### src/rtl/width_conv_pkg.sv
// width_conv_pkg: shared types and sizing helpers for the width converters.
//   wconv_state_e - IDLE (no word held) / SEND (word held, beats going out)
//   wconv_ratio   - number of narrow beats per wide word (0 if the widths are unusable)
//   wconv_cnt_w   - beat counter width, never less than one bit
package width_conv_pkg;

    typedef enum logic {IDLE, SEND} wconv_state_e;

    function automatic int wconv_ratio(int win, int wout);
        return (wout > 0) ? win / wout : 0;
    endfunction

    function automatic int wconv_cnt_w(int ratio);
        return ($clog2(ratio) > 1) ? $clog2(ratio) : 1;
    endfunction

endpackage

### src/rtl/width_downsizer.sv
// width_downsizer: splits each WIDTH_IN-bit word into WIDTH_IN/WIDTH_OUT narrow beats.
//   clk      in   rising-edge clock
//   rst_n    in   synchronous active-low reset
//   s_data   in   wide input word
//   s_valid  in   s_data valid
//   s_ready  out  word can be accepted this cycle (never depends on s_valid)
//   m_data   out  narrow output beat
//   m_valid  out  m_data valid
//   m_ready  in   consumer takes m_data this cycle
//   m_last   out  final beat of the current word
// Build option WIDTH_DOWNSIZER_MSB_FIRST_EN sends the most significant slice first;
// by default the least significant slice goes first.
module width_downsizer
    import width_conv_pkg::*;
#(
    parameter int WIDTH_IN  = 8,
    parameter int WIDTH_OUT = 4
) (
    input  logic                 clk,
    input  logic                 rst_n,
    input  logic [WIDTH_IN-1:0]  s_data,
    input  logic                 s_valid,
    output logic                 s_ready,
    output logic [WIDTH_OUT-1:0] m_data,
    output logic                 m_valid,
    input  logic                 m_ready,
    output logic                 m_last
);

    localparam int RATIO = wconv_ratio(WIDTH_IN, WIDTH_OUT);
    localparam int CW    = wconv_cnt_w(RATIO);

    if (WIDTH_OUT < 1 || WIDTH_OUT > WIDTH_IN || (WIDTH_IN % WIDTH_OUT) != 0) begin : g_bad_params
        $error("width_downsizer: WIDTH_IN (%0d) must be a positive multiple of WIDTH_OUT (%0d)",
               WIDTH_IN, WIDTH_OUT);
    end

    wconv_state_e         state, state_nx;
    logic [CW-1:0]        cnt, cnt_nx;
    logic [WIDTH_IN-1:0]  hold, hold_nx;
    logic                 last, accept, xfer;

    function automatic logic [WIDTH_OUT-1:0] slice(input logic [WIDTH_IN-1:0] w,
                                                   input logic [CW-1:0] k);
`ifdef WIDTH_DOWNSIZER_MSB_FIRST_EN
        return WIDTH_OUT'(w >> (WIDTH_IN - (int'(k) + 1) * WIDTH_OUT));
`else
        return WIDTH_OUT'(w >> (int'(k) * WIDTH_OUT));
`endif
    endfunction

    assign last    = (cnt == CW'(RATIO - 1));
    // A new word may enter while the final beat of the held word is leaving.
    assign s_ready = rst_n & ((state == IDLE) | ((state == SEND) & m_ready & last));
    assign accept  = s_valid & s_ready;
    assign m_valid = (state == SEND);
    assign xfer    = m_valid & m_ready;
    assign m_data  = m_valid ? slice(hold, cnt) : '0;
    assign m_last  = m_valid & last;

    always_comb begin
        state_nx = state;
        cnt_nx   = cnt;
        hold_nx  = hold;
        if (accept) begin
            state_nx = SEND;
            cnt_nx   = '0;
            hold_nx  = s_data;
        end else if (xfer) begin
            state_nx = last ? IDLE : SEND;
            cnt_nx   = last ? '0 : cnt + CW'(1);
        end
    end

    always_ff @(posedge clk) begin
        if (!rst_n) begin
            state <= IDLE;
            cnt   <= '0;
            hold  <= '0;
        end else begin
            state <= state_nx;
            cnt   <= cnt_nx;
            hold  <= hold_nx;
        end
    end

endmodule
### config.mk
export PLATFORM = ihp-sg13g2
export DESIGN_NAME = width_downsizer
export DESIGN_NICKNAME = d
export VERILOG_FILES = /design/src/rtl/width_conv_pkg.sv /design/src/rtl/width_downsizer.sv
export SDC_FILE = /design/constraint.sdc
export NUM_CORES = 1
export LEC_CHECK = 0
export ABC_AREA = 1
export ABC_CLOCK_PERIOD_IN_PS = 900
export BUFFER_PORTS_ARGS = -buffer_cell sg13g2_buf_2
export CORE_AREA = 18 18 81 84
export CTS_BUF_LIST = sg13g2_buf_8
export CTS_CLUSTER_DIAMETER = 150
export DETAILED_ROUTE_END_ITERATION = 7
export DIE_AREA = 0 0 99 102
export HOLD_SLACK_MARGIN = 0.12
export PLACE_DENSITY = 0.47
export SLEW_MARGIN = 20
export SYNTH_ARGS = -nofsm -noshare
export SYNTH_HDL_FRONTEND = slang
export SYNTH_SLANG_ARGS = --single-unit
### constraint.sdc
create_clock -name clk -period 0.9 [get_ports clk]
set_input_delay 0.09 -clock clk [delete_from_list [all_inputs] [get_ports clk]]
set_output_delay 0.09 -clock clk [all_outputs]
set_load 0.02 [all_outputs]
### ihp-sg13g2_excerpts/config.mk
# From ihp-sg13g2/config.mk (excerpt)
# The design's config.mk overrides what is set with ?=.
export DONT_USE_CELLS += \
sg13g2_lgcp_1 \
sg13g2_sighold \
sg13g2_slgcp_1 \
sg13g2_dfrbp_2
export IO_PLACER_V ?= Metal2
export IO_PLACER_H ?= Metal3
export MIN_ROUTING_LAYER    ?= Metal2
export MAX_ROUTING_LAYER    ?= Metal5
### ihp-sg13g2_excerpts/tech.lef
# From ihp-sg13g2/lef/sg13g2_tech.lef (excerpt)
LAYER Metal2
  TYPE ROUTING ;
  DIRECTION VERTICAL ;
  PITCH 0.48 ;
  WIDTH 0.20 ;
END Metal2
LAYER Metal3
  TYPE ROUTING ;
  DIRECTION HORIZONTAL ;
  PITCH 0.42 ;
  WIDTH 0.20 ;
END Metal3
LAYER Metal4
  TYPE ROUTING ;
  DIRECTION VERTICAL ;
  PITCH 0.48 ;
  WIDTH 0.20 ;
END Metal4
LAYER Metal5
  TYPE ROUTING ;
  DIRECTION HORIZONTAL ;
  PITCH 0.42 ;
  WIDTH 0.20 ;
END Metal5
# From ihp-sg13g2/lef/sg13g2_stdcell.lef (excerpt)
SITE CoreSite
  CLASS CORE ;
  SIZE 0.48 BY 3.78 ;
END CoreSite
### ihp-sg13g2_excerpts/setRC.tcl
# From ihp-sg13g2/setRC.tcl (excerpt)
# kohm/um and pF/um, for estimates until the routed wires are extracted.
set_layer_rc -layer Metal2 -resistance 2.53519E-03 -capacitance 1.69121E-04
set_layer_rc -layer Metal3 -resistance 1.54329E-03 -capacitance 1.82832E-04
set_layer_rc -layer Metal4 -resistance 6.31424E-04 -capacitance 1.66454E-04
set_layer_rc -layer Metal5 -resistance 6.84051E-04 -capacitance 8.57431E-05
set_wire_rc -signal -resistance 2.07259E-03 -capacitance 1.73072E-04
set_wire_rc -clock -resistance 2.48603E-03 -capacitance 1.44812E-04
### ihp-sg13g2_excerpts/cells.lib
/* Parts of the Liberty data used for synthesis and timing (excerpt, values as in the source).
   Cells: for some kinds of gate, the type with the most instances after synthesis of run 1. Some
   cells of the worst setup path after layout of run 1 are included. Delay tables are given for some
   arcs of that path. The other tables are samples, cut to their first index points. Everything else
   is left out. */
/* ihp-sg13g2/lib/sg13g2_stdcell_typ_1p20V_25C.lib */
library (sg13g2_stdcell_typ_1p20V_25C) {
  delay_model : table_lookup;
  capacitive_load_unit (1,pf);
  leakage_power_unit : "1pW";
  time_unit : "1ns";
  voltage_unit : "1V";
  nom_temperature : 25;
  nom_voltage : 1.2;
  operating_conditions (sg13g2_stdcell_typ_1p20V_25C) {
    process : 1;
    temperature : 25;
    voltage : 1.2;
  }
  lu_table_template (TIMING_DELAY_7x7ds1) {
    variable_1 : input_net_transition;
    variable_2 : total_output_net_capacitance;
  }
  power_lut_template (passive_POWER_7x1ds1) {
    variable_1 : input_transition_time;
  }
  cell (sg13g2_buf_2) {
    area : 9.072;
    pin (X) {
      direction : "output";
      function : "A";
      timing () {
        related_pin : "A";
        timing_sense : positive_unate;
        timing_type : combinational;
        cell_rise (TIMING_DELAY_7x7ds1) {
          index_1 ("0.0186, 0.0966, 0.174, 0.3294, 0.6408, 1.263, 2.5074");
          index_2 ("0.001, 0.0468, 0.078, 0.1296, 0.216, 0.36, 0.6");
          values ( \
            "0.0560683, 0.126202, 0.169967, 0.241918, 0.362315, 0.562233, 0.895548", \
            "0.0935084, 0.164723, 0.20844, 0.280341, 0.400506, 0.601202, 0.934418", \
            "0.117733, 0.190429, 0.234213, 0.306203, 0.42641, 0.626761, 0.960431", \
            "0.152792, 0.229717, 0.272788, 0.344359, 0.46425, 0.664215, 0.997503", \
            "0.200937, 0.287749, 0.330368, 0.401223, 0.520785, 0.719891, 1.05289", \
            "0.26609, 0.368462, 0.411913, 0.48229, 0.601108, 0.800279, 1.13212", \
            "0.354724, 0.48041, 0.528316, 0.600564, 0.719995, 0.917843, 1.24889" \
          );
        }
      }
    }
    pin (A) {
      direction : "input";
      capacitance : 0.00261926;
    }
  }
  cell (sg13g2_dfrbpq_1) {
    area : 48.9888;
    cell_leakage_power : 510.516;
    pin (Q) {
      direction : "output";
      function : "IQ";
      timing () {
        related_pin : "CLK";
        timing_sense : non_unate;
        timing_type : rising_edge;
        cell_rise (TIMING_DELAY_7x7ds1) {
          index_1 ("0.0186, 0.0966, 0.174, 0.3294, 0.6408, 1.263, 2.5074");
          index_2 ("0.001, 0.0234, 0.039, 0.0648, 0.108, 0.18, 0.3");
          values ( \
            "0.156312, 0.221556, 0.264872, 0.336742, 0.456284, 0.655461, 0.98727", \
            "0.193883, 0.259702, 0.303134, 0.374646, 0.494267, 0.693571, 1.02603", \
            "0.219552, 0.28525, 0.328671, 0.400172, 0.519756, 0.718981, 1.05283", \
            "0.258003, 0.323679, 0.367198, 0.438686, 0.558207, 0.75734, 1.0894", \
            "0.313349, 0.378983, 0.422406, 0.494019, 0.613563, 0.812697, 1.14462", \
            "0.389671, 0.455303, 0.498808, 0.570266, 0.689911, 0.889149, 1.22102", \
            "0.492522, 0.55849, 0.601935, 0.673454, 0.793027, 0.992345, 1.32417" \
          );
        }
      }
    }
    pin (CLK) {
      direction : "input";
      capacitance : 0.00276968;
      internal_power () {
        rise_power (passive_POWER_7x1ds1) {
          index_1 ("0.0186, 0.0966");
          values ( \
            "0.0110468, 0.0106605" \
          );
        }
      }
    }
    pin (D) {
      direction : "input";
      capacitance : 0.00141962;
    }
    pin (RESET_B) {
      direction : "input";
      capacitance : 0.00508666;
    }
    ff (IQ,IQN) {
      clear : "RESET_B'";
      clocked_on : "CLK";
      next_state : "D";
    }
  }
  cell (sg13g2_inv_1) {
    area : 5.4432;
    cell_leakage_power : 63.0032;
    pin (Y) {
      direction : "output";
      function : "!(A)";
    }
    pin (A) {
      direction : "input";
      capacitance : 0.00286745;
    }
  }
  cell (sg13g2_nand2_1) {
    area : 7.2576;
    cell_leakage_power : 81.2456;
    pin (Y) {
      direction : "output";
      function : "!(A*B)";
    }
    pin (A) {
      direction : "input";
      capacitance : 0.00288593;
    }
    pin (B) {
      direction : "input";
      capacitance : 0.00297812;
    }
  }
  cell (sg13g2_o21ai_1) {
    area : 9.072;
    pin (Y) {
      direction : "output";
      function : "!((A1+A2)*B1)";
      timing () {
        related_pin : "A1";
        timing_sense : negative_unate;
        timing_type : combinational;
        cell_fall (TIMING_DELAY_7x7ds1) {
          index_1 ("0.0186, 0.0966, 0.174, 0.3294, 0.6408, 1.263, 2.5074");
          index_2 ("0.001, 0.0234, 0.039, 0.0648, 0.108, 0.18, 0.3");
          values ( \
            "0.0463427, 0.141384, 0.206096, 0.312835, 0.491527, 0.788969, 1.28459", \
            "0.0732122, 0.176555, 0.241735, 0.348663, 0.527427, 0.824863, 1.32033", \
            "0.089886, 0.206298, 0.274053, 0.382101, 0.560917, 0.858647, 1.35448", \
            "0.11147, 0.254549, 0.329951, 0.444608, 0.626838, 0.925009, 1.42063", \
            "0.137592, 0.328458, 0.419869, 0.550991, 0.749079, 1.05726, 1.55546", \
            "0.166737, 0.433131, 0.552685, 0.716619, 0.949946, 1.29328, 1.81636", \
            "0.199399, 0.565233, 0.732938, 0.954609, 1.25187, 1.66783, 2.264" \
          );
        }
      }
    }
    pin (A1) {
      direction : "input";
      capacitance : 0.00337155;
    }
    pin (A2) {
      direction : "input";
      capacitance : 0.0033406;
    }
    pin (B1) {
      direction : "input";
      capacitance : 0.00320963;
    }
  }
}
# The excerpt's cells in the synthesized netlist of run 1
# synth_cells_by_type
cell_type	n	total_area_um2
nand2_1	26	188.7
inv_1	15	81.6
dfrbpq_1	10	489.9
o21ai_1	4	36.3
buf_2	3	27.2
other types (10)	24	257.6
all cells	82	1081.4

# Slew, load and delay along the final worst setup path of run 1
# Loads are pin plus wire capacitance. Wire resistance can move a delay away from a plain table lookup.
# layout_path_start
path_type	flip-flop to output port
launch_clock_arrival_ns	0.1230
# layout_path_arcs
cell_type	pins	edge_in_out	wire_delay_in_ns	input_transition_ns	fanout	load_pF	arc_delay_ns
dfrbpq_1	CLK -> Q	rise -> rise	0.0000	0.0251	3	0.0119	0.1912
buf_1	A -> X	rise -> rise	0.0001	0.0574	6	0.0258	0.1387
o21ai_1	A1 -> Y	rise -> fall	0.0004	0.1113	1	0.0035	0.0883
a21oi_1	B1 -> Y	fall -> rise	0.0000	0.0495	1	0.0041	0.0739
buf_2	A -> X	rise -> rise	0.0000	0.0641	1	0.0227	0.1112
# layout_capture
t_arrival_ns	0.7274
required_ns	0.8100
path_slack_ns	0.0826

==> results_dict.tcl, run 1 <==
set metrics [dict create \
    status "completed" \
    num_io_pins 19 \
    grt_max_degree 9 \
    tap_cells 0 \
    antenna_cells 0 \
    vdd_drop_max_v 0.00240 \
    drv_cap 0 \
    worst_setup_path_start_kind "register" \
    wl_per_cell_um 18.9 \
    postSynthCellCount 82 \
    yosysSeqAreaShare_pct 45.3 \
    drv_fanout 0 \
    wl_mm 2.17 \
    path_max_fanout 6 \
    finalCritPeriodShare_pct 90.8 \
    clock_latency_ns 0.12 \
    ant_nets 0 \
    sw_frac_of_total_pct 17.3 \
    endpoint_kind "output port" \
    fp.coreArea_mm2 0.00401 \
    setup_viol 0 \
    dieArea_mm2 0.0101 \
    post-route-min-period_ns 0.817 \
    finalMaxSlewViolations 0 \
    p_sw_uw 195 \
    final_cell_mix "nand2_1, buf_2, inv_1, dfrbpq_1, tiehi" \
    tns_ns 0 \
    finalHoldViolCount 0 \
    grt_use_total_pct 3.23 \
    syn_avg_cell_area_um2 13.2 \
    drtIter0Drc 31 \
    clock_skew_ns 0.000854 \
    initial_core_util_pct 27.0 \
    ys_seq_elements 10 \
    layout_setup_ws_ns 0.0827 \
    first_pass_iters 3 \
    yosysWarnings 1 \
    crit_type "reg -> out" \
    htree_levels 1 \
    postCtsSetupBuffers 0 \
    post-place-cells 112 \
    root_buffer "buf_8" \
    comb_power_share_pct 10.7 \
    drc 0 \
    max_freq_ghz 1.22 \
    grt_first_pass_wirelength_mm 3.51 \
    drive_gt1_share_pct 23.5 \
    grt_pass1_vias 595 \
    area_delta_synth_final_pct 28.2 \
    die_x_um 99 \
    grt_antenna_before_repair 0 \
    overflow 0 \
    drt-vias-per-instance 4.73 \
    critPathRequiredTime_ns 0.81 \
    via_count 544 \
    final_cells 115 \
    p_per_area_mw_per_mm2 815 \
    synth_cell_types 15 \
    die_y_um 102 \
    port_buffers 18 \
    worstHoldPathType "in -> reg" \
    dp_hpwl_mm 1.76 \
    row_count 17 \
    cts_tree "done" \
    numCtsBuffers 3 \
    holdWs_ns 0.141 \
    pwr-share-clk_pct 31.9 \
    dp_worst_setup_slack_ns 0.111 \
    power_mw 1.13 \
    power_frac_seq_pct 57.4 \
    cts.clk_slew.worst_paths_ns 0.03 \
    tightest_slew_ns 0.111 \
    critPathArrivalTime_ns 0.73 \
    place_congestion 0.471 \
    cell_internal_pwr_uw 934 \
    final_common_cell "nand2_1" \
    synth_area_mm2 0.00108 \
    relSlewSlack_pct 95.6 \
    clock_path_buffers 2 \
    cts_num_sinks 10 \
    rsz0062_at_grt "false" \
    nets 129 \
    p_leak_nw 167 \
]
-- final timing paths --
| kind | depth (start not counted) | slack (ns) | start | to |
|---|---|---|---|---|
| worst min-delay path | 3 | 0.14 | s_data[4] | hold[4] |
| worst max register to register | 6 | 0.12 | cnt | hold[2] |
| worst max-delay path | 4 | 0.08 | cnt | m_data[3] |
| worst min register to register | 4 | 0.34 | hold[0] | hold[0] |
-- what timing repair did --
item | in CTS | in global routing
endpoints found under the setup margin | 0 | 4
gates resized for setup | 0 | 3
hold buffers | 0 | 0
-- registers in the layout, summed over array words and instances (netlist names) --
| register | flops |
|---|---|
| hold | 8 |
| cnt | 1 |
| m_valid | 1 |
-- power groups by stage --
stage | logic, mW | clock network [mW] | registers [mW]
final | 0.121 | 0.360 | 0.648
after global routing | 0.137 | 0.392 | 0.650
after CTS | 0.120 | 0.371 | 0.648
after detailed placement | 0.119 | 0 | 0.653
after global placement | 0.120 | 0 | 0.653
after floorplan | 0.0775 | 0 | 0.651
-- logic make-up after synthesis --
logic type	Yosys count	synth area share, %
AND/OR/NAND/NOR	39	30.5
buffers and inverters	21	14.3
AO/OA/AOI/OAI	11	9.23
flip-flops	10	45.3
other	1	0.671
-- routing by layer --
| metal | share of wire (%) | routed length [µm] | vias to the layer above | track usage (%) |
|---|---|---|---|---|
| Metal5 | 0 | 0 | - | 0 |
| Metal4 | 0.23 | 5 | 0 | 0 |
| Metal3 | 40 | 878 | 2 | 4.42 |
| Metal2 | 59 | 1290 | 219 | 8.98 |
| Metal1 | - | - | 323 | - |
-- critical path: stages (launching register included) --
cell and delay (ns):
dfrbpq_1 0.19, buf_1 0.14, o21ai_1 0.09, a21oi_1 0.07, buf_2 0.11
-- metrics by stage --
step | util [%] | instance area (µm²)
3_3_place_gp | 32.6 | 1310
6_report | 34.6 | 1390
5_1_grt | 34.6 | 1390
4_1_cts | 34.3 | 1380
3_5_place_dp | 32.6 | 1310
2_1_floorplan | - | 1150
-- synthesized netlist by cell type --
library cell	count	area (µm²)
dfrbpq_1	10	490
buf_2	3	27.2
nand2_1	26	189
nand3b_1	1	12.7
inv_1	15	81.6
nor2b_2	1	12.7
nand2_2	1	10.9
buf_1	1	7.26
nand3_1	2	18.1
a21oi_1	7	63.5
nand4_1	8	87.1
o21ai_1	4	36.3
tiehi	1	7.26
buf_4	1	14.5
buf_8	1	23.6
-- final cells by class --
type,count,area (µm²)
Tie cell,10,72.6
Inverter,15,81.6
Clock buffer,3,70.8
Fill cell,281,2620
Sequential cell,10,490
Timing Repair Buffer,27,241
Multi-Input combinational cell,50,430
Power figures use the tool's default switching activity.
==> run 2, diff against run 1 <==
- GPL_TIMING_DRIVEN: not set -> 0
==> run 2 against run 1 <==
Register-to-register slack got worse by 0.04 ns. Clock skew about the same. Global-route usage increased by 0.052 points. Via count increased by 1.7%. Hold slack got worse by 0.0020 ns. Flip-flop and latch count unchanged. Core utilization increased by 2.6 points. Maximum frequency decreased by 2.1%. Critical path depth increased by 1. Die area unchanged.
==> results_dict.tcl, run 2 (synthesis results as in run 1) <==
set metrics [dict create \
    htree_levels 1 \
    dp_hpwl_mm 1.70 \
    grt_use_total_pct 3.29 \
    multiInputGateArea_um2 430 \
    sw_frac_of_total_pct 16.9 \
    via_count 553 \
    initial_core_util_pct 27.0 \
    tap_cells 0 \
    die_y_um 102 \
    pwr-share-clk_pct 30.9 \
    layout_setup_ws_ns 0.0652 \
    root_buffer "buf_8" \
    drv_cap 0 \
    first_pass_iters 4 \
    row_count 17 \
    post_dp_cell_area_mm2 0.00134 \
    setup_viol 0 \
    max_freq_ghz 1.20 \
    numCtsBuffers 3 \
    largest_register_ff_count 8 \
    cell_internal_pwr_uw 956 \
    dp_worst_setup_slack_ns -0.402 \
    critPathArrivalTime_ns 0.74 \
    worst_setup_path_start_kind "register" \
    fill_cells 296 \
    clock_latency_ns 0.12 \
    wl_mm 2.19 \
    tightest_slew_ns 0.172 \
    grt_antenna_before_repair 0 \
    final_common_cell "nand2_1" \
    die_x_um 99 \
    hold_depth 3 \
    comb_power_share_pct 12.7 \
    largest-register "hold" \
    endpoint_kind "output port" \
    reg2reg_setup_slack_ns 0.08 \
    power_frac_seq_pct 56.4 \
    relSlewSlack_pct 93.1 \
    antenna_cells 0 \
    drive_gt1_share_pct 28.6 \
    worstHoldPathType "in -> reg" \
    cts_num_sinks 10 \
    post-route-min-period_ns 0.835 \
    wl_per_cell_um 18.4 \
    area_delta_synth_final_pct 37.9 \
    cts.clk_slew.worst_paths_ns 0.03 \
    drt-vias-per-instance 4.65 \
    critPathRequiredTime_ns 0.81 \
    status "completed" \
    cts-hold-fix-buffers 0 \
    drtIter0Drc 27 \
    drv_fanout 0 \
    clock_path_buffers 2 \
    grt_pass1_vias 595 \
    ant_nets 0 \
    finalHoldViolCount 0 \
    nets 133 \
    rsz0062_at_grt "false" \
    drc 0 \
    clock_skew_ns 0.000359 \
    path_max_fanout 8 \
    overflow 0 \
    port_buffers 16 \
    reg2reg_depth 7 \
    grt_first_pass_wirelength_mm 3.53 \
    dieArea_mm2 0.0101 \
    num_io_pins 19 \
    p_sw_uw 194 \
    seq_area_um2 494 \
    final_cell_mix "nand2_1, buf_2, inv_1, tiehi" \
    place_congestion 0.466 \
    p_per_area_mw_per_mm2 771 \
    postLayoutCellArea_mm2 0.00149 \
    cts_tree "done" \
    finalCritPeriodShare_pct 92.8 \
    fp.coreArea_mm2 0.00401 \
    p_leak_nw 159 \
    vdd_drop_max_v 0.0111 \
    post-place-cells 114 \
    final_cells 119 \
    grt_max_degree 9 \
    finalMaxSlewViolations 0 \
    crit_type "reg -> out" \
]
## run 2: repair_timing
item                       4_1_cts  5_1_grt
pin swaps                        1        0
resized for setup               15        4
setup buffers                    3        1
setup endpoints to repair       16       14
gates cloned                     0        0
## run 2: final timing paths
kind	start	end
hold / removal	s_data[5]	hold[5]
hold reg to reg	hold[5]	hold[5]
setup reg to reg	m_valid	hold[7]
setup / recovery	cnt	m_data[2]
## run 2: cell type report
| class | count | area share [%] |
|---|---|---|
| multi-input combinational | 50 | 28.8 |
| sequential | 10 | 33.1 |
| tie | 10 | 4.87 |
| clock buffer | 3 | 4.74 |
| timing repair buffer | 26 | 19.0 |
| inverter | 15 | 5.47 |
| buffer | 5 | 4.01 |
## run 2: critical path, stage by stage (launching register included)
cell and delay [ns]:
dfrbpq_2 0.19, buf_2 0.09, buf_8 0.09, o21ai_1 0.05, a21oi_1 0.09, buf_2 0.12
## run 2: layer usage
| layer | vias to the layer above | GRT usage (%) | routed length (µm) |
|---|---|---|---|
| Metal1 | 330 | - | - |
| Metal3 | 0 | 4.79 | 907 |
| Metal4 | 0 | 0 | 0 |
| Metal2 | 223 | 8.74 | 1280 |
| Metal5 | - | 0 | 0 |
## run 2: metrics by stage
| step | util, % | TNS, ns | total power [mW] | hold slack (ns) |
|---|---|---|---|---|
| after floorplan | - | 0 | 0.729 | 0.199 |
| after global placement | 32.2 | 0 | 0.772 | 0.266 |
| after detailed placement | 33.5 | -3.30 | 0.780 | 0.269 |
| after CTS | 37.2 | 0 | 1.16 | 0.136 |
| after global routing | 37.2 | 0 | 1.19 | 0.145 |
| final | 37.2 | 0 | 1.15 | 0.139 |
## run 2: power by group through the flow
stage / logic [mW] / registers [mW] / clock network (mW)
2_1_floorplan: 0.0775 / 0.651 / 0
3_3_place_gp: 0.121 / 0.651 / 0
3_5_place_dp: 0.129 / 0.651 / 0
4_1_cts: 0.152 / 0.648 / 0.364
5_1_grt: 0.166 / 0.650 / 0.379
6_report: 0.146 / 0.649 / 0.355
==> run 3, diff against run 2 <==
- MAX_ROUTING_LAYER: not set -> Metal4
- PLACE_DENSITY: 0.47 -> 0.51
==> run 3 against run 2 <==
Flip-flop and latch count unchanged. Combinational power up 8%. Maximum frequency down 1.4%. Critical endpoint is now cnt. Worst setup slack worse by 0.012 ns. Critical path depth up 1. Die area unchanged. Highest routed layer is now Metal4. Final area up 3.4%. Hold slack better by 0.0013 ns. Sequential share of layout area down 1.1 points. Clock power about the same. Register-to-register slack worse by 0.03 ns.
==> results_dict.tcl, run 3 (synthesis results as in run 1) <==
set metrics [dict create \
    status "completed" \
    critPathArrivalTime_ns 0.86 \
    final_util_pct 38.5 \
    num_io_pins 19 \
    post-place-cells 114 \
    grt_max_degree 9 \
    fill_cells 277 \
    finalMaxSlewViolations 0 \
    grt_first_pass_wirelength_mm 3.38 \
    power_frac_seq_pct 55.8 \
    worstHoldPathType "in -> reg" \
    numCtsBuffers 3 \
    holdWs_ns 0.141 \
    finalCritPeriodShare_pct 94.1 \
    drv_fanout 0 \
    htree_levels 1 \
    drv_cap 0 \
    dp_hpwl_mm 1.70 \
    tns_ns 0 \
    cts.clk_slew.worst_paths_ns 0.03 \
    clock_path_buffers 2 \
    p_sw_uw 200 \
    comb_power_share_pct 13.5 \
    clock_skew_ns 0.00140 \
    crit_cells 6 \
    reg2reg_depth 6 \
    die_y_um 102 \
    power_mw 1.17 \
    nets 134 \
    largest_register_ff_count 8 \
    critPathRequiredTime_ns 0.91 \
    crit_top_cell "buf_8" \
    cts_num_sinks 10 \
    fp.coreArea_mm2 0.00401 \
    wl_metal3_um 864 \
    sw_frac_of_total_pct 17.1 \
    initial_core_util_pct 27.0 \
    post_dp_cell_area_mm2 0.00134 \
    root_buffer "buf_8" \
    rsz0062_at_grt "false" \
    overflow 0 \
    row_count 17 \
    finalHoldViolCount 0 \
    tightest_slew_ns 0.160 \
    post-route-min-period_ns 0.847 \
    layout_setup_ws_ns 0.0534 \
    dieArea_mm2 0.0101 \
    min_to "hold[4]" \
    highest_layer "Metal4" \
    via_count 563 \
    endpoint_kind "register" \
    p_per_area_mw_per_mm2 756 \
    drt-vias-per-instance 4.69 \
    tap_cells 0 \
    place_congestion 0.575 \
    worst_setup_path_start_kind "register" \
    r2r_start "m_valid" \
    wl_mm 2.22 \
    reg2reg_setup_slack_ns 0.05 \
    cts_tree "done" \
    drive_gt1_share_pct 30.0 \
    final_cell_mix "nand2_1, buf_2, inv_1, tiehi" \
    area_delta_synth_final_pct 42.6 \
    final_cells 120 \
    die_x_um 99 \
    path_cells "buf_16 > nand2_2 > buf_8 > nand3_1 > buf_8 > nor2b_2" \
    critical_path.top_delay_family "buffers and inverters" \
    dp_worst_setup_slack_ns -0.396 \
    routed-wl-metal4_um 52 \
    drc 0 \
    max_freq_ghz 1.18 \
    vdd_drop_max_v 0.00699 \
    cell_internal_pwr_uw 967 \
    wl_metal2_mm 1.30 \
    wl_per_cell_um 18.5 \
    p_leak_nw 160 \
    crit_type "reg -> reg" \
    largest-register "hold" \
    relSlewSlack_pct 93.6 \
    first_pass_iters 4 \
    pwr-share-clk_pct 30.7 \
    antenna_cells 0 \
    cp_slowest_stage_delay_ns 0.20 \
    timing.rr.end "cnt" \
    startpoint "m_valid" \
    setup_viol 0 \
    postLayoutCellArea_mm2 0.00154 \
    ant_nets 0 \
    port_buffers 16 \
    grt_pass1_vias 544 \
    grt_use_total_pct 4.38 \
    cp_slowest_cell "dfrbpq_2" \
    path_max_fanout 8 \
    worstHoldStart "s_data[4]" \
    grt_antenna_before_repair 0 \
    hold_depth 3 \
    final_common_cell "nand2_1" \
    clock_latency_ns 0.12 \
    drtIter0Drc 35 \
    path_buf_inv 3 \
]
[run 3: cell count changes in the layout (fill, tap and decap cells not counted)]
cell     delta
nand2_2     +2
buf_1       +1
nand2_1     -2
buf_2       -1
buf_16      +1
[run 3: worst max-delay path by stage]
stage | slack, ns | end
6_report | 0.05 | cnt
3_3_place_gp | 0.07 | cnt
4_1_cts | 0.008 | hold[5]
2_1_floorplan | 0.08 | cnt
3_5_place_dp | -0.40 | cnt
5_1_grt | 0.006 | hold[5]
[run 3: repair_timing]
| item | CTS | global route |
|---|---|---|
| pin swaps | 1 | 0 |
| endpoints found under the setup margin | 15 | 12 |
| setup buffers | 6 | 0 |
| hold buffers | 0 | 0 |
| gates resized for setup | 16 | 8 |
[run 3: final cells by class]
type	instances	area, µm²	share of cell area, %
repair buffers	28	336	21.8
flip-flops and latches	10	494	32.0
multi-input cells	50	437	28.4
clock buffers	3	70.8	4.59
plain buffers	4	50.8	3.29
inverters	15	81.6	5.29
tie cells	10	72.6	4.71
[run 3: power groups by stage]
stage	logic, mW	clock network [mW]	registers (mW)
global route	0.175	0.379	0.653
finish	0.158	0.358	0.651
detailed placement	0.128	0	0.652
CTS	0.154	0.366	0.648
floorplan	0.0775	0	0.651
global placement	0.119	0	0.651
[run 3: routing by layer]
layer	up-vias	global-route usage [%]
Metal1	334	-
Metal2	223	8.79
Metal3	6	4.35
Metal4	0	0
Metal5	-	-
[run 3: worst min-delay path: cells and delay by family]
| kind | cells | cell delay (ns) |
|---|---|---|
| buf+inv | 1 | 0.06 |
| simple gates | 2 | 0.08 |
